File: src/rtl/fetch_controller_if.sv
// Fetch-side bus bundle: instruction-memory address/data plus the decode handshake.
// Latency: none (wires only).
// Backpressure: decode stalls the controller by holding instr_ready low.
interface fetch_controller_if;
    logic [31:0] imem_addr;
    logic [31:0] imem_data;
    logic        instr_valid;
    logic        instr_ready;
    logic [31:0] instr;
    logic [31:0] instr_pc;

    modport master (
        output imem_addr,
        input  imem_data,
        output instr_valid,
        input  instr_ready,
        output instr,
        output instr_pc
    );

    modport slave (
        input  imem_addr,
        output imem_data,
        input  instr_valid,
        output instr_ready,
        input  instr,
        input  instr_pc
    );
endinterface

File: src/rtl/fetch_controller.sv
// Front-end fetch sequencer: owns the PC, fetches one word per cycle into a small buffer.
// Latency: start at edge N gives the first valid instruction in cycle N+2; redirect costs 2 cycles.
// Backpressure: instr_ready low fills the buffer to DEPTH, then fetch stalls and the PC holds.
module fetch_controller #(
    parameter logic [31:0] RESET_PC = 32'h0000_0000,
    parameter int          DEPTH    = 2
) (
    input  logic                      clk,
    input  logic                      rst_n,
    input  logic                      start,
    input  logic                      halt_req,
    input  logic                      redirect_valid,
    input  logic [31:0]               redirect_pc,
    fetch_controller_if.master        fif,
    output logic                      busy,
    output logic [15:0]               fetch_count
);
    localparam int AW = $clog2(DEPTH);
    localparam int CW = $clog2(DEPTH + 1);
    localparam logic [CW-1:0] FULL = CW'(DEPTH);

    typedef enum logic [1:0] {IDLE, RUN, HALT} state_t;

    state_t        state;
    state_t        state_nxt;
    logic [31:0]   pc;
    logic [CW-1:0] count;
    logic [31:0]   buf_dat [DEPTH];
    logic [31:0]   buf_pc  [DEPTH];
    logic          push;
    logic          pop;
    logic [CW-1:0] wr_slot;
    logic [AW-1:0] wr_idx;

    // Redirect masks the handshake so a flushed head can never be consumed.
    assign fif.instr_valid = (count != '0) && !redirect_valid;
    assign pop             = fif.instr_valid && fif.instr_ready;
    assign fif.imem_addr   = pc;
    assign fif.instr       = buf_dat[0];
    assign fif.instr_pc    = buf_pc[0];
    assign busy            = (state == RUN);

    always_comb begin
        state_nxt = state;
        push      = 1'b0;
        wr_slot   = count - CW'(pop);
        wr_idx    = wr_slot[AW-1:0];
        case (state)
            IDLE: if (start && !halt_req) state_nxt = RUN;
            RUN:  if (halt_req) state_nxt = HALT;
            HALT: if (start && !halt_req) state_nxt = RUN;
            default: state_nxt = IDLE;
        endcase
        if (state == RUN && !redirect_valid && (count != FULL || pop))
            push = 1'b1;
    end

    always_ff @(posedge clk or negedge rst_n) begin
        if (!rst_n) state <= IDLE;
        else        state <= state_nxt;
    end

    // Shift-down buffer: slot 0 is always the head, so instr/instr_pc come straight
    // from a register and keep the last popped word when the buffer runs empty.
    always_ff @(posedge clk or negedge rst_n) begin
        if (!rst_n) begin
            pc          <= RESET_PC & ~32'h3;
            count       <= '0;
            fetch_count <= '0;
            for (int i = 0; i < DEPTH; i++) begin
                buf_dat[i] <= '0;
                buf_pc[i]  <= '0;
            end
        end else if (redirect_valid) begin
            pc    <= redirect_pc & ~32'h3;
            count <= '0;
        end else begin
            if (pop && count > CW'(1)) begin
                for (int i = 0; i < DEPTH - 1; i++) begin
                    buf_dat[i] <= buf_dat[i+1];
                    buf_pc[i]  <= buf_pc[i+1];
                end
            end
            if (push) begin
                buf_dat[wr_idx] <= fif.imem_data;
                buf_pc[wr_idx]  <= pc;
                pc              <= pc + 32'd4;
                fetch_count     <= fetch_count + 16'd1;
            end
            count <= count + CW'(push) - CW'(pop);
        end
    end
endmodule
File: src/flat_wrapper.sv
// flat-port wrapper written by rule: the top's interface ports become plain ports
module fetch_controller_flat 
#(
    parameter logic [31:0] RESET_PC = 32'h0000_0000,
    parameter int          DEPTH    = 2
)
  (clk, rst_n, start, halt_req, redirect_valid, redirect_pc, busy, fetch_count, fif_imem_addr, fif_imem_data, fif_instr_valid, fif_instr_ready, fif_instr, fif_instr_pc);
  fetch_controller_if fif_i ();
  input  logic clk;
  input  logic rst_n;
  input  logic start;
  input  logic halt_req;
  input  logic redirect_valid;
  input  logic [31:0] redirect_pc;
  output logic busy;
  output logic [15:0] fetch_count;
  output wire logic [$bits(fif_i.imem_addr)-1:0] fif_imem_addr;
  input wire logic [$bits(fif_i.imem_data)-1:0] fif_imem_data;
  output wire logic [$bits(fif_i.instr_valid)-1:0] fif_instr_valid;
  input wire logic [$bits(fif_i.instr_ready)-1:0] fif_instr_ready;
  output wire logic [$bits(fif_i.instr)-1:0] fif_instr;
  output wire logic [$bits(fif_i.instr_pc)-1:0] fif_instr_pc;
  assign fif_imem_addr = fif_i.imem_addr;
  assign fif_i.imem_data = fif_imem_data;
  assign fif_instr_valid = fif_i.instr_valid;
  assign fif_i.instr_ready = fif_instr_ready;
  assign fif_instr = fif_i.instr;
  assign fif_instr_pc = fif_i.instr_pc;
  fetch_controller #(.RESET_PC(RESET_PC), .DEPTH(DEPTH)) u_core (.clk(clk), .rst_n(rst_n), .start(start), .halt_req(halt_req), .redirect_valid(redirect_valid), .redirect_pc(redirect_pc), .fif(fif_i), .busy(busy), .fetch_count(fetch_count));
endmodule
File: config.mk
export PLATFORM = ihp-sg13g2
export DESIGN_NAME = fetch_controller_flat
export DESIGN_NICKNAME = d
export VERILOG_FILES = /design/src/rtl/fetch_controller_if.sv /design/src/rtl/fetch_controller.sv /design/src/flat_wrapper.sv
export SDC_FILE = /design/constraint.sdc
export NUM_CORES = 1
export LEC_CHECK = 0
export ABC_CLOCK_PERIOD_IN_PS = 2250
export BUFFER_PORTS_ARGS = -buffer_cell sg13g2_buf_1
export CORE_MARGIN = 18
export CORE_UTILIZATION = 40
export DETAILED_ROUTE_END_ITERATION = 8
export GPL_ROUTABILITY_DRIVEN = 0
export PLACE_DENSITY = 0.73
export SYNTH_ARGS = -nofsm -noshare
export SYNTH_HDL_FRONTEND = slang
export SYNTH_SLANG_ARGS = --single-unit
File: constraint.sdc
create_clock -name clk -period 2.25 [get_ports clk]
set_clock_uncertainty 0.05 [all_clocks]
set_input_delay 0.225 -clock clk [delete_from_list [all_inputs] [get_ports clk]]
set_output_delay 0.225 -clock clk [all_outputs]
set_load 0.1 [all_outputs]
## Word level (Yosys, flattened, before mapping)

Index checks and enable logic that the tools add are counted.

| cells by class | value |
|---|---|
| $lt $le $gt $ge | 3 |
| reduce and logical (&&, ||, !) cells | 16 |
| $add $sub $neg | 5 |
| eq/ne operators | 5 |
| bitwise logic cells | 2 |
| multiplexer cells | 17 |

Operators by type and width:

| kind | number |
|---|---|
| $mux 32 | 7 |
| $bwmux 64 | 2 |
| $mux 64 | 2 |
| $add 32x3->32 const B | 1 |
| $demux 32 s1 | 1 |
| $add 16x1->16 const B | 1 |
| $logic_and 1x1->1 | 7 |
| $mux 2 | 3 |
| $ne 2x2->1 const B | 2 |
| $pmux 2 s2 | 1 |
| $reduce_and 2->1 | 2 |
| $reduce_bool 2->1 | 2 |
| $add 2x1->2 | 1 |
| $eq 2x1->1 const B | 1 |
| $eq 2x2->1 const B | 1 |
| $ge 2x2->1 const B | 1 |
| $gt 2x1->1 const B | 1 |
| $logic_not 1->1 | 2 |
| $logic_not 2->1 | 1 |
| $lt 2x1->1 const B | 1 |
| $ne 2x1->1 const B | 1 |
| $not 1->2 | 1 |
| $reduce_or 2->1 | 1 |
| $sub 2x1->2 | 1 |
| 4 further kinds | 4 |

| word-level totals | value |
|---|---|
| output and inout port bits | 114 |
| flip-flop bits (word level) | 180 |
| input bits | 70 |

## Logic depth before layout (Yosys ltp)

Gate-level depths: netlist of run 1.

| depth | value |
|---|---|
| depth after elaboration | 11 |
| mapped depth | 9 |
| mapped depth without buffers | 6 |

## Worst setup path after synthesis of run 1

No wires, ideal clock.

| timing | value |
|---|---|
| kind | reg2reg |
| from | reg u_core.pc[10] (netlist: u_core.fif.imem_addr[10]) |
| to | reg u_core.pc[28] (netlist: u_core.fif.imem_addr[28]) |
| data required time | 2081 ps |
| setup slack | 530 ps |
| arrival | 1552 ps |
| cell stages (with the launch flop) | 9 |
| cell sequence | dfrbpq_1 > buf_8 > and4_1 > buf_4 > nand4_1 > buf_4 > nor4_2 > xor2_1 > mux2_1 |

| between the ends | value |
|---|---|
| longest elaborated chain between the ends | 3 |

Ends and longest elaborated chain:

| what | line | source |
|---|---|---|
| start, declared | fetch_controller.sv:26 | `logic [31:0] pc;` |
| start signal, assigned | fetch_controller.sv:67 | `pc <= RESET_PC & ~32'h3;` |
| start signal, assigned | fetch_controller.sv:75 | `pc <= redirect_pc & ~32'h3;` |
| start signal, assigned | fetch_controller.sv:87 | `pc <= pc + 32'd4;` |
| $add 32x3->32 | fetch_controller.sv:87 |  |
| $mux 32 | fetch_controller.sv:84 | `if (push) begin` |
| $mux 32 | fetch_controller.sv:74 | `end else if (redirect_valid) begin` |

No other way between the ends. The select of a mux whose other input is x is not followed.
A chain may end at the register's enable or synchronous reset.

## Worst setup path after layout of run 1

| timing | value |
|---|---|
| from | reg u_core.count[1] |
| to | reg u_core.buf_pc[21] in the netlist's numbering |

| between the ends | value |
|---|---|
| longest elaborated chain between the ends | 10 |
| elaborated cells on any way between the ends | 16 |
| those cells by class | 1 x add/sub; 2 x order compare; 1 x eq/ne; 4 x mux; 1 x bitwise; 7 x reduce/logical |

Ends and longest elaborated chain:

| what | line | source |
|---|---|---|
| start, declared | fetch_controller.sv:27 | `logic [CW-1:0] count;` |
| start signal, assigned | fetch_controller.sv:90 | `count <= count + CW'(push) - CW'(pop);` |
| $reduce_bool 2->1 | fetch_controller.sv:36 | `assign fif.instr_valid = (count != '0) && !redirect_valid;` |
| $logic_and 1x1->1 | fetch_controller.sv:36 |  |
| $logic_and 1x1->1 | fetch_controller.sv:37 | `assign pop = fif.instr_valid && fif.instr_ready;` |
| $sub 1x1->1 | fetch_controller.sv:46 | `wr_slot = count - CW'(pop);` |
| $not 1->2 (implied by the code) | fetch_controller.sv:86 | `buf_pc[wr_idx] <= pc;` |
| $ge 2x2->1 (implied by the code) or $lt 2x1->1 (tied branches) | fetch_controller.sv:86 |  |
| $logic_and 1x1->1 (implied by the code) | fetch_controller.sv:86 |  |
| $mux 32 (implied by the code) | fetch_controller.sv:86 |  |
| $demux 32 s1 | fetch_controller.sv:86 |  |
| $bwmux 64 | fetch_controller.sv:86 |  |
| end signal, assigned by index | fetch_controller.sv:81 | `buf_pc[i] <= buf_pc[i+1];` |
| end signal, assigned by index | fetch_controller.sv:86 |  |
| end, declared | fetch_controller.sv:29 | `logic [31:0] buf_pc [DEPTH];` |

Several ways; a longest one is shown, not always the timed one.

==> results.yml, run 1 <==
timing:
  max_freq_ghz: 0.5675
  maxSlewViolCount: 0
  hold_viol: 0
  fin_crit_ns: 1.762
  period_share: 0.7832
  fanout_violations: 1
  slew_headroom: 0.8025
  setup_tns_ns: 0
  worst_pin_slew_ns: 0.4951
  rsz0062_at_grt: "false"
  setup_viol_count_final: 0
yosys:
  synth.distinct_cells: 35
  syn_inst: 850
  synthesis.area_sq_um: 15690
  ys_warn_count: 1
  synth-seq-cells: 175
  ys_seq_area_frac: 0.5465
  avgSynthCellArea_sq_um: 18.46
floorplanning:
  die_h_um: 234.0
  dieArea_sq_um: 54770
  tap_cells: 0
  rows: 52
  core-area_sq_um: 38870
  die_width_um: 234.0
  pin_count: 184
  initial_utilization: 0.4036
final_layout:
  layout_common_cells: "buf_1, dfrbpq_1, a21oi_1, mux2_1, nor2_1"
  multiInputGateArea_sq_um: 5608
  seqCellArea_sq_um: 8573
  n_fill_cell: 2161
  area_growth_pct: 21.28
  diodes: 0
  fin_util: 0.4895
  drive_above_1_share: 0.06372
  final_common_cell: "buf_1"
  nets: 1187
cts:
  cts_buffers: 49
  root_buffer: "buf_8"
  h-tree-depth: 5
  clk_pin_slew_worst_paths_ns: 0.03
  clk_path_buf_depth: 3
  clkLatencyLatePin_ns: 0.37
  ctsResizeCount: 0
  cts.sinks: 175
  cts_tree: "done"
min_path:
  worstHoldPathType: "in -> reg"
  min_from: "redirect_pc[6]"
  hold_path_end: "u_core.fif.imem_addr[6]$_DFFE_PN0P_"
  min_path_cells: 3
placed_design:
  dp_hpwl_mm: 23.29
  io_buffer_count: 179
setup_path:
  crit_path_start_kind: "flip-flop"
  worst-setup-path-type: "reg -> reg"
  slowest_delay_ns: 0.26
  timing.rr.start: "u_core.count[1]$_DFF_PN0_"
  required_ns: 2.45
  arrival_ns: 1.96
  r2r_slack_ns: 0.49
  crit_fanout: 8
  path_cells: "nor2b_2 > nand2b_1 > and2_1 > nand2_1 > buf_4 > buf_1 > mux2_1"
  rr_worst_depth: 7
  reg2reg_to: "u_core.buf_pc[21]$_DFFE_PN0P_"
  endpoint_kind: "flip-flop"
  slowest_stage: "nand2_1"
power:
  powerDensity_nw_per_um2: 606.5
  p_leak_nw: 1380
  peakVddDrop_uv: 14580
routing:
  vias: 6508
  detail_route.wl_per_cell_um: 27.64
  routed_wl_mm: 31.23
  first_iter_violations: 293
  ant_nets: 0
  via_per_inst: 5.759
  drc: 0
  dr.pass1.iters: 5
grt:
  grt_pass1_vias: 6813
  track_usage: 0.07564
  grt_start_max_net_pins: 17
  grt_pass1_wl_mm: 48.02
  grt_remaining_overflow: 0
  antenna_found_initial: 0
status:
  violations: "fanout limit"
  status: "finished with violations"
flow_run:
  drv_cap: 0
final cells by class:
class / instances / area share
multi-input cells: 524 / 0.2948
flip-flops and latches: 175 / 0.4506
tie cells: 2 / 0.0007629
inverters: 13 / 0.003719
repair buffers: 352 / 0.1668
clock inverters: 15 / 0.004291
clock buffers: 49 / 0.07906
repair_timing:
action,CTS,global route
setup buffers,0,0
hold buffers,63,0
endpoints found under the hold margin,81,0
cell families (layout without fill, tap and decap cells):
family / after synthesis / count (layout) / synth area share
AO/OA/AOI/OAI: 160 / 160 / 0.09345
multiplexers: 70 / 70 / 0.08108
XOR/XNOR: 43 / 43 / 0.03979
AND/OR/NAND/NOR: 251 / 251 / 0.1432
flip-flops: 175 / 175 / 0.5465
buffers and inverters: 150 / 429 / 0.09554
other: 1 / 2 / 0.0004626
stage by stage:
step	instance area, sq um	total power, W	hold slack, ns	instances	setup slack [ns]
final	19030	0.01154	0.02910	1130	0.4879
after global routing	19030	0.01193	0.01530	1130	0.3353
after CTS	19030	0.01161	0.006284	1130	0.4873
after detailed placement	16410	0.008358	0.2208	1003	0.3829
after global placement	16410	0.008313	0.2136	1003	0.4053
after floorplan	15690	0.007949	0.2149	851	0.5297
power breakdown:
group          total [W]  internal (W)  switching [W]
registers        0.00555       0.00524       0.000317
logic            0.00282      0.000614        0.00220
clock network    0.00317       0.00213        0.00104
critical path: cells and delay by family, from the launching register on:
kind	cells	cell delay, ns
AND/OR/NAND/NOR	4	0.78
multiplexers	1	0.19
buffers and inverters	2	0.38
flip-flops	1	0.25
sequential cells by signal (all words and copies together) (netlist names):
name	count
u_core.buf_dat	32
u_core.buf_pc	30
u_core.count	2
u_core.fetch_count	16
u_core.fif.imem_addr	30
u_core.fif.instr	32
u_core.fif.instr_pc	31
u_core.state	2
routing by layer:
layer	vias to the layer above	routed length, um	track usage
Metal1	3486	-	-
Metal2	2951	16620	0.1851
Metal3	71	14220	0.1237
Metal4	0	394	0
Metal5	-	0	0
how the worst max path moves through the flow:
stage / from / endpoint / slack, ns / cells past startpoint
after floorplan: u_core.fif.imem_addr[10]$_DFFE_PN0P_ / u_core.fif.imem_addr[28]$_DFFE_PN0P_ / 0.53 / 8
after global routing: u_core.fif.imem_addr[2]$_DFFE_PN0P_ / u_core.fif.imem_addr[22]$_DFFE_PN0P_ / 0.34 / 7
after CTS: u_core.fif.imem_addr[2]$_DFFE_PN0P_ / u_core.fif.imem_addr[22]$_DFFE_PN0P_ / 0.49 / 7
after detailed placement: fif_instr_ready / u_core.fif.instr[29]$_DFFE_PN0P_ / 0.38 / 9
final: u_core.count[1]$_DFF_PN0_ / u_core.buf_pc[21]$_DFFE_PN0P_ / 0.49 / 7
after global placement: fif_instr_ready / u_core.fif.instr[8]$_DFFE_PN0P_ / 0.41 / 9
cells in the mapped netlist:
cell type	count	area share
nor4_1	13	0.0090
a21o_1	1	0.00081
a22oi_1	3	0.0021
and3_1	3	0.0024
dlygate4sd2_1	1	0.00093
buf_4	17	0.016
nor4_2	5	0.0069
nor3_1	10	0.0058
nand3_1	12	0.0069
inv_1	13	0.0045
nand2b_2	1	0.00093
buf_8	16	0.024
a21oi_1	119	0.069
and2_1	62	0.036
nand4_1	11	0.0076
and4_2	1	0.0010
a221oi_1	1	0.00093
nor2b_2	1	0.00081
nand3b_1	1	0.00081
dfrbpq_1	175	0.55
tielo	1	0.00046
buf_2	23	0.013
nand2_1	46	0.021
and4_1	6	0.0056
or3_1	1	0.00081
nand2b_1	5	0.0029
nor2_1	67	0.031
o21ai_1	36	0.021
xnor2_1	34	0.031
or2_1	2	0.0012
mux2_1	69	0.080
buf_1	80	0.037
xor2_1	9	0.0083
nor2b_1	4	0.0023
mux2_2	1	0.0013
Power figures use the tool's default switching activity.
==> run 2, diff against run 1 <==
--- a/config.mk
+++ b/config.mk
@@ -5,7 +5,7 @@
 export SDC_FILE = /design/constraint.sdc
 export NUM_CORES = 1
 export LEC_CHECK = 0
-export ABC_CLOCK_PERIOD_IN_PS = 2250
+export ABC_CLOCK_PERIOD_IN_PS = 1800
 export BUFFER_PORTS_ARGS = -buffer_cell sg13g2_buf_1
 export CORE_MARGIN = 18
 export CORE_UTILIZATION = 40
==> constraint.sdc (replaced) <==
create_clock -name clk -period 1.8 [get_ports clk]
set_clock_uncertainty 0.05 [all_clocks]
set_input_delay 0.18 -clock clk [delete_from_list [all_inputs] [get_ports clk]]
set_output_delay 0.18 -clock clk [all_outputs]
set_load 0.1 [all_outputs]
==> run 2 against run 1 <==
- the flow still finishes with violations (fanout limit)
- worst setup slack lost 0.35 ns
- global-route usage grew 0.26 points
- critical endpoint is now u_core.fif.imem_addr[21]$_DFFE_PN0P_
- critical path depth is the same
- via count grew 2.6%
- flip-flop and latch count is the same
- power grew 25%
- combinational power grew 27%
- largest power group unchanged
- largest cell class unchanged
- hold slack gained 0.0015 ns
- highest routed layer unchanged
- clock power grew 25%
- fmax grew 6.2%
- final cell count grew 1.9%
- count of clock-buffer cells in the layout is the same
==> results.yml, run 2 (synthesis gave the netlist of run 1 again) <==
power:
  totalPowerFinal_w: 0.01446
  internal-power_w: 0.009997
  p_sw_w: 0.004465
  p_leak_nw: 1371
  switching_share: 0.3087
  p_clk_frac: 0.274
  peakVddDrop_uv: 10810
  p_comb_frac: 0.247
  powerDensity_nw_per_um2: 747.4
  seqPwrFrac: 0.479
timing:
  fanout_violations: 1
  rsz0062_at_grt: "false"
  period_share: 0.9220
  whs_ns: 0.03057
  setup_tns_ns: 0
  worst_pin_slew_ns: 0.4887
  max_freq_ghz: 0.6026
  fin_crit_ns: 1.660
  setup_slack_ns: 0.1405
  setup_viol_count_final: 0
  hold_viol: 0
  maxSlewViolCount: 0
  slew_headroom: 0.8051
routing:
  routed_wl_mm: 32.01
  wl_metal4_um: 465
  detail_route.wl_per_cell_um: 27.78
  ant_nets: 0
  first_iter_violations: 371
  route.layer.metal2.wl_mm: 16.92
  dr.max_layer_used: "Metal4"
  via_per_inst: 5.799
  dr.pass1.iters: 4
  drc: 0
  vias: 6680
  dr_wl_metal3_mm: 14.62
final_layout:
  layout_common_cells: "buf_1, dfrbpq_1, a21oi_1, mux2_1, nor2_1"
  final_common_cell: "buf_1"
  seqCellArea_sq_um: 8573
  area_growth_pct: 23.35
  multiInputGateArea_sq_um: 5608
  drive_above_1_share: 0.07813
  diodes: 0
  nets: 1209
  n_fill_cell: 2114
grt:
  antenna_found_initial: 0
  grt_pass1_vias: 7016
  grt_start_max_net_pins: 17
  grt_remaining_overflow: 0
  track_usage: 0.07824
  grt_pass1_wl_mm: 49.72
setup_path:
  required_ns: 1.98
  r2r_slack_ns: 0.14
  crit_fanout: 8
  cp-endpoint: "u_core.fif.imem_addr[21]$_DFFE_PN0P_"
  reg2reg_to: "u_core.fif.imem_addr[21]$_DFFE_PN0P_"
  timing.rr.start: "u_core.fif.imem_addr[12]$_DFFE_PN0P_"
  arrival_ns: 1.84
  crit_start: "u_core.fif.imem_addr[12]$_DFFE_PN0P_"
  endpoint_kind: "flip-flop"
  worst-setup-path-type: "reg -> reg"
  crit_path_start_kind: "flip-flop"
  rr_worst_depth: 7
floorplanning:
  dieArea_sq_um: 54770
  die_width_um: 234.0
  initial_utilization: 0.4036
  tap_cells: 0
  pin_count: 184
  rows: 52
  core-area_sq_um: 38870
  die_h_um: 234.0
placed_design:
  dp_hpwl_mm: 23.61
  io_buffer_count: 179
  dpl_worst_slack_ns: 0.05568
cts:
  root_buffer: "buf_8"
  cts_buffers: 49
  h-tree-depth: 5
  clk_path_buf_depth: 3
  cts.sinks: 175
  cts_tree: "done"
  clk_pin_slew_worst_paths_ns: 0.03
  clkLatencyLatePin_ns: 0.37
flow_run:
  drv_cap: 0
status:
  status: "finished with violations"
  violations: "fanout limit"
min_path:
  min_from: "start"
  worstHoldPathType: "in -> reg"
-- run 2: changes by cell type in the layout (fill, tap and decap cells not counted), sizes merged --
cell / previous run / this run
dlygate4sd3: 63 / 65
buf: 338 / 358
-- run 2: stage by stage --
stage / instance area, sq um / cells / utilization
floorplan: 15690 / 851 / -
global placement: 16680 / 1021 / 0.4291
detailed placement: 16680 / 1021 / 0.4291
CTS: 19330 / 1150 / 0.4972
global route: 19350 / 1152 / 0.4978
finish: 19350 / 1152 / 0.4978
-- run 2: repair_timing --
item / in CTS / in global routing
endpoints found under the hold margin: 97 / 0
setup buffers: 0 / 2
hold buffers: 65 / 0
resized for setup: 0 / 0
setup endpoints to repair: 0 / 2
-- run 2: worst max-delay path, stage by stage (launching register included) --
cell	delay (ns)
dfrbpq_1	0.26
and4_1	0.26
nand4_1	0.15
buf_1	0.22
buf_1	0.16
nor4_2	0.18
xnor2_1	0.11
o21ai_1	0.14
-- run 2: layout make-up --
class | count | area share
flip-flops and latches | 175 | 0.4430
tie cells | 2 | 0.0007501
clock buffers | 49 | 0.07773
inverters | 13 | 0.003657
clock inverters | 15 | 0.004219
multi-input cells | 524 | 0.2898
repair buffers | 374 | 0.1808
-- run 2: worst min path at each step --
| stage | to | slack (ns) | cells after the start |
|---|---|---|---|
| after CTS | u_core.buf_dat[29]$_DFFE_PN0P_ | 0.02 | 2 |
| after global placement | u_core.fetch_count[15]$_DFFE_PN0P_ | 0.21 | 1 |
| final | u_core.state[1]$_DFFE_PN0P_ | 0.03 | 4 |
| after global routing | u_core.state[1]$_DFFE_PN0P_ | 0.002 | 4 |
| after detailed placement | u_core.fetch_count[15]$_DFFE_PN0P_ | 0.22 | 1 |
| after floorplan | u_core.state[0]$_DFFE_PN0P_ | 0.18 | 1 |
-- run 2: routing by layer --
layer,GRT usage,vias to the layer above
Metal3,0.1281,89
Metal5,0,-
Metal1,-,3543
Metal4,0.0004777,0
Metal2,0.1908,3048
-- run 2: power groups by stage --
stage          clock, W  sequential (W)  combinational [W]
4_1_cts         0.00401         0.00693            0.00360
3_5_place_dp          0         0.00698            0.00350
3_3_place_gp          0         0.00695            0.00347
2_1_floorplan         0         0.00720            0.00274
5_1_grt         0.00420         0.00701            0.00376
6_report        0.00396         0.00693            0.00357
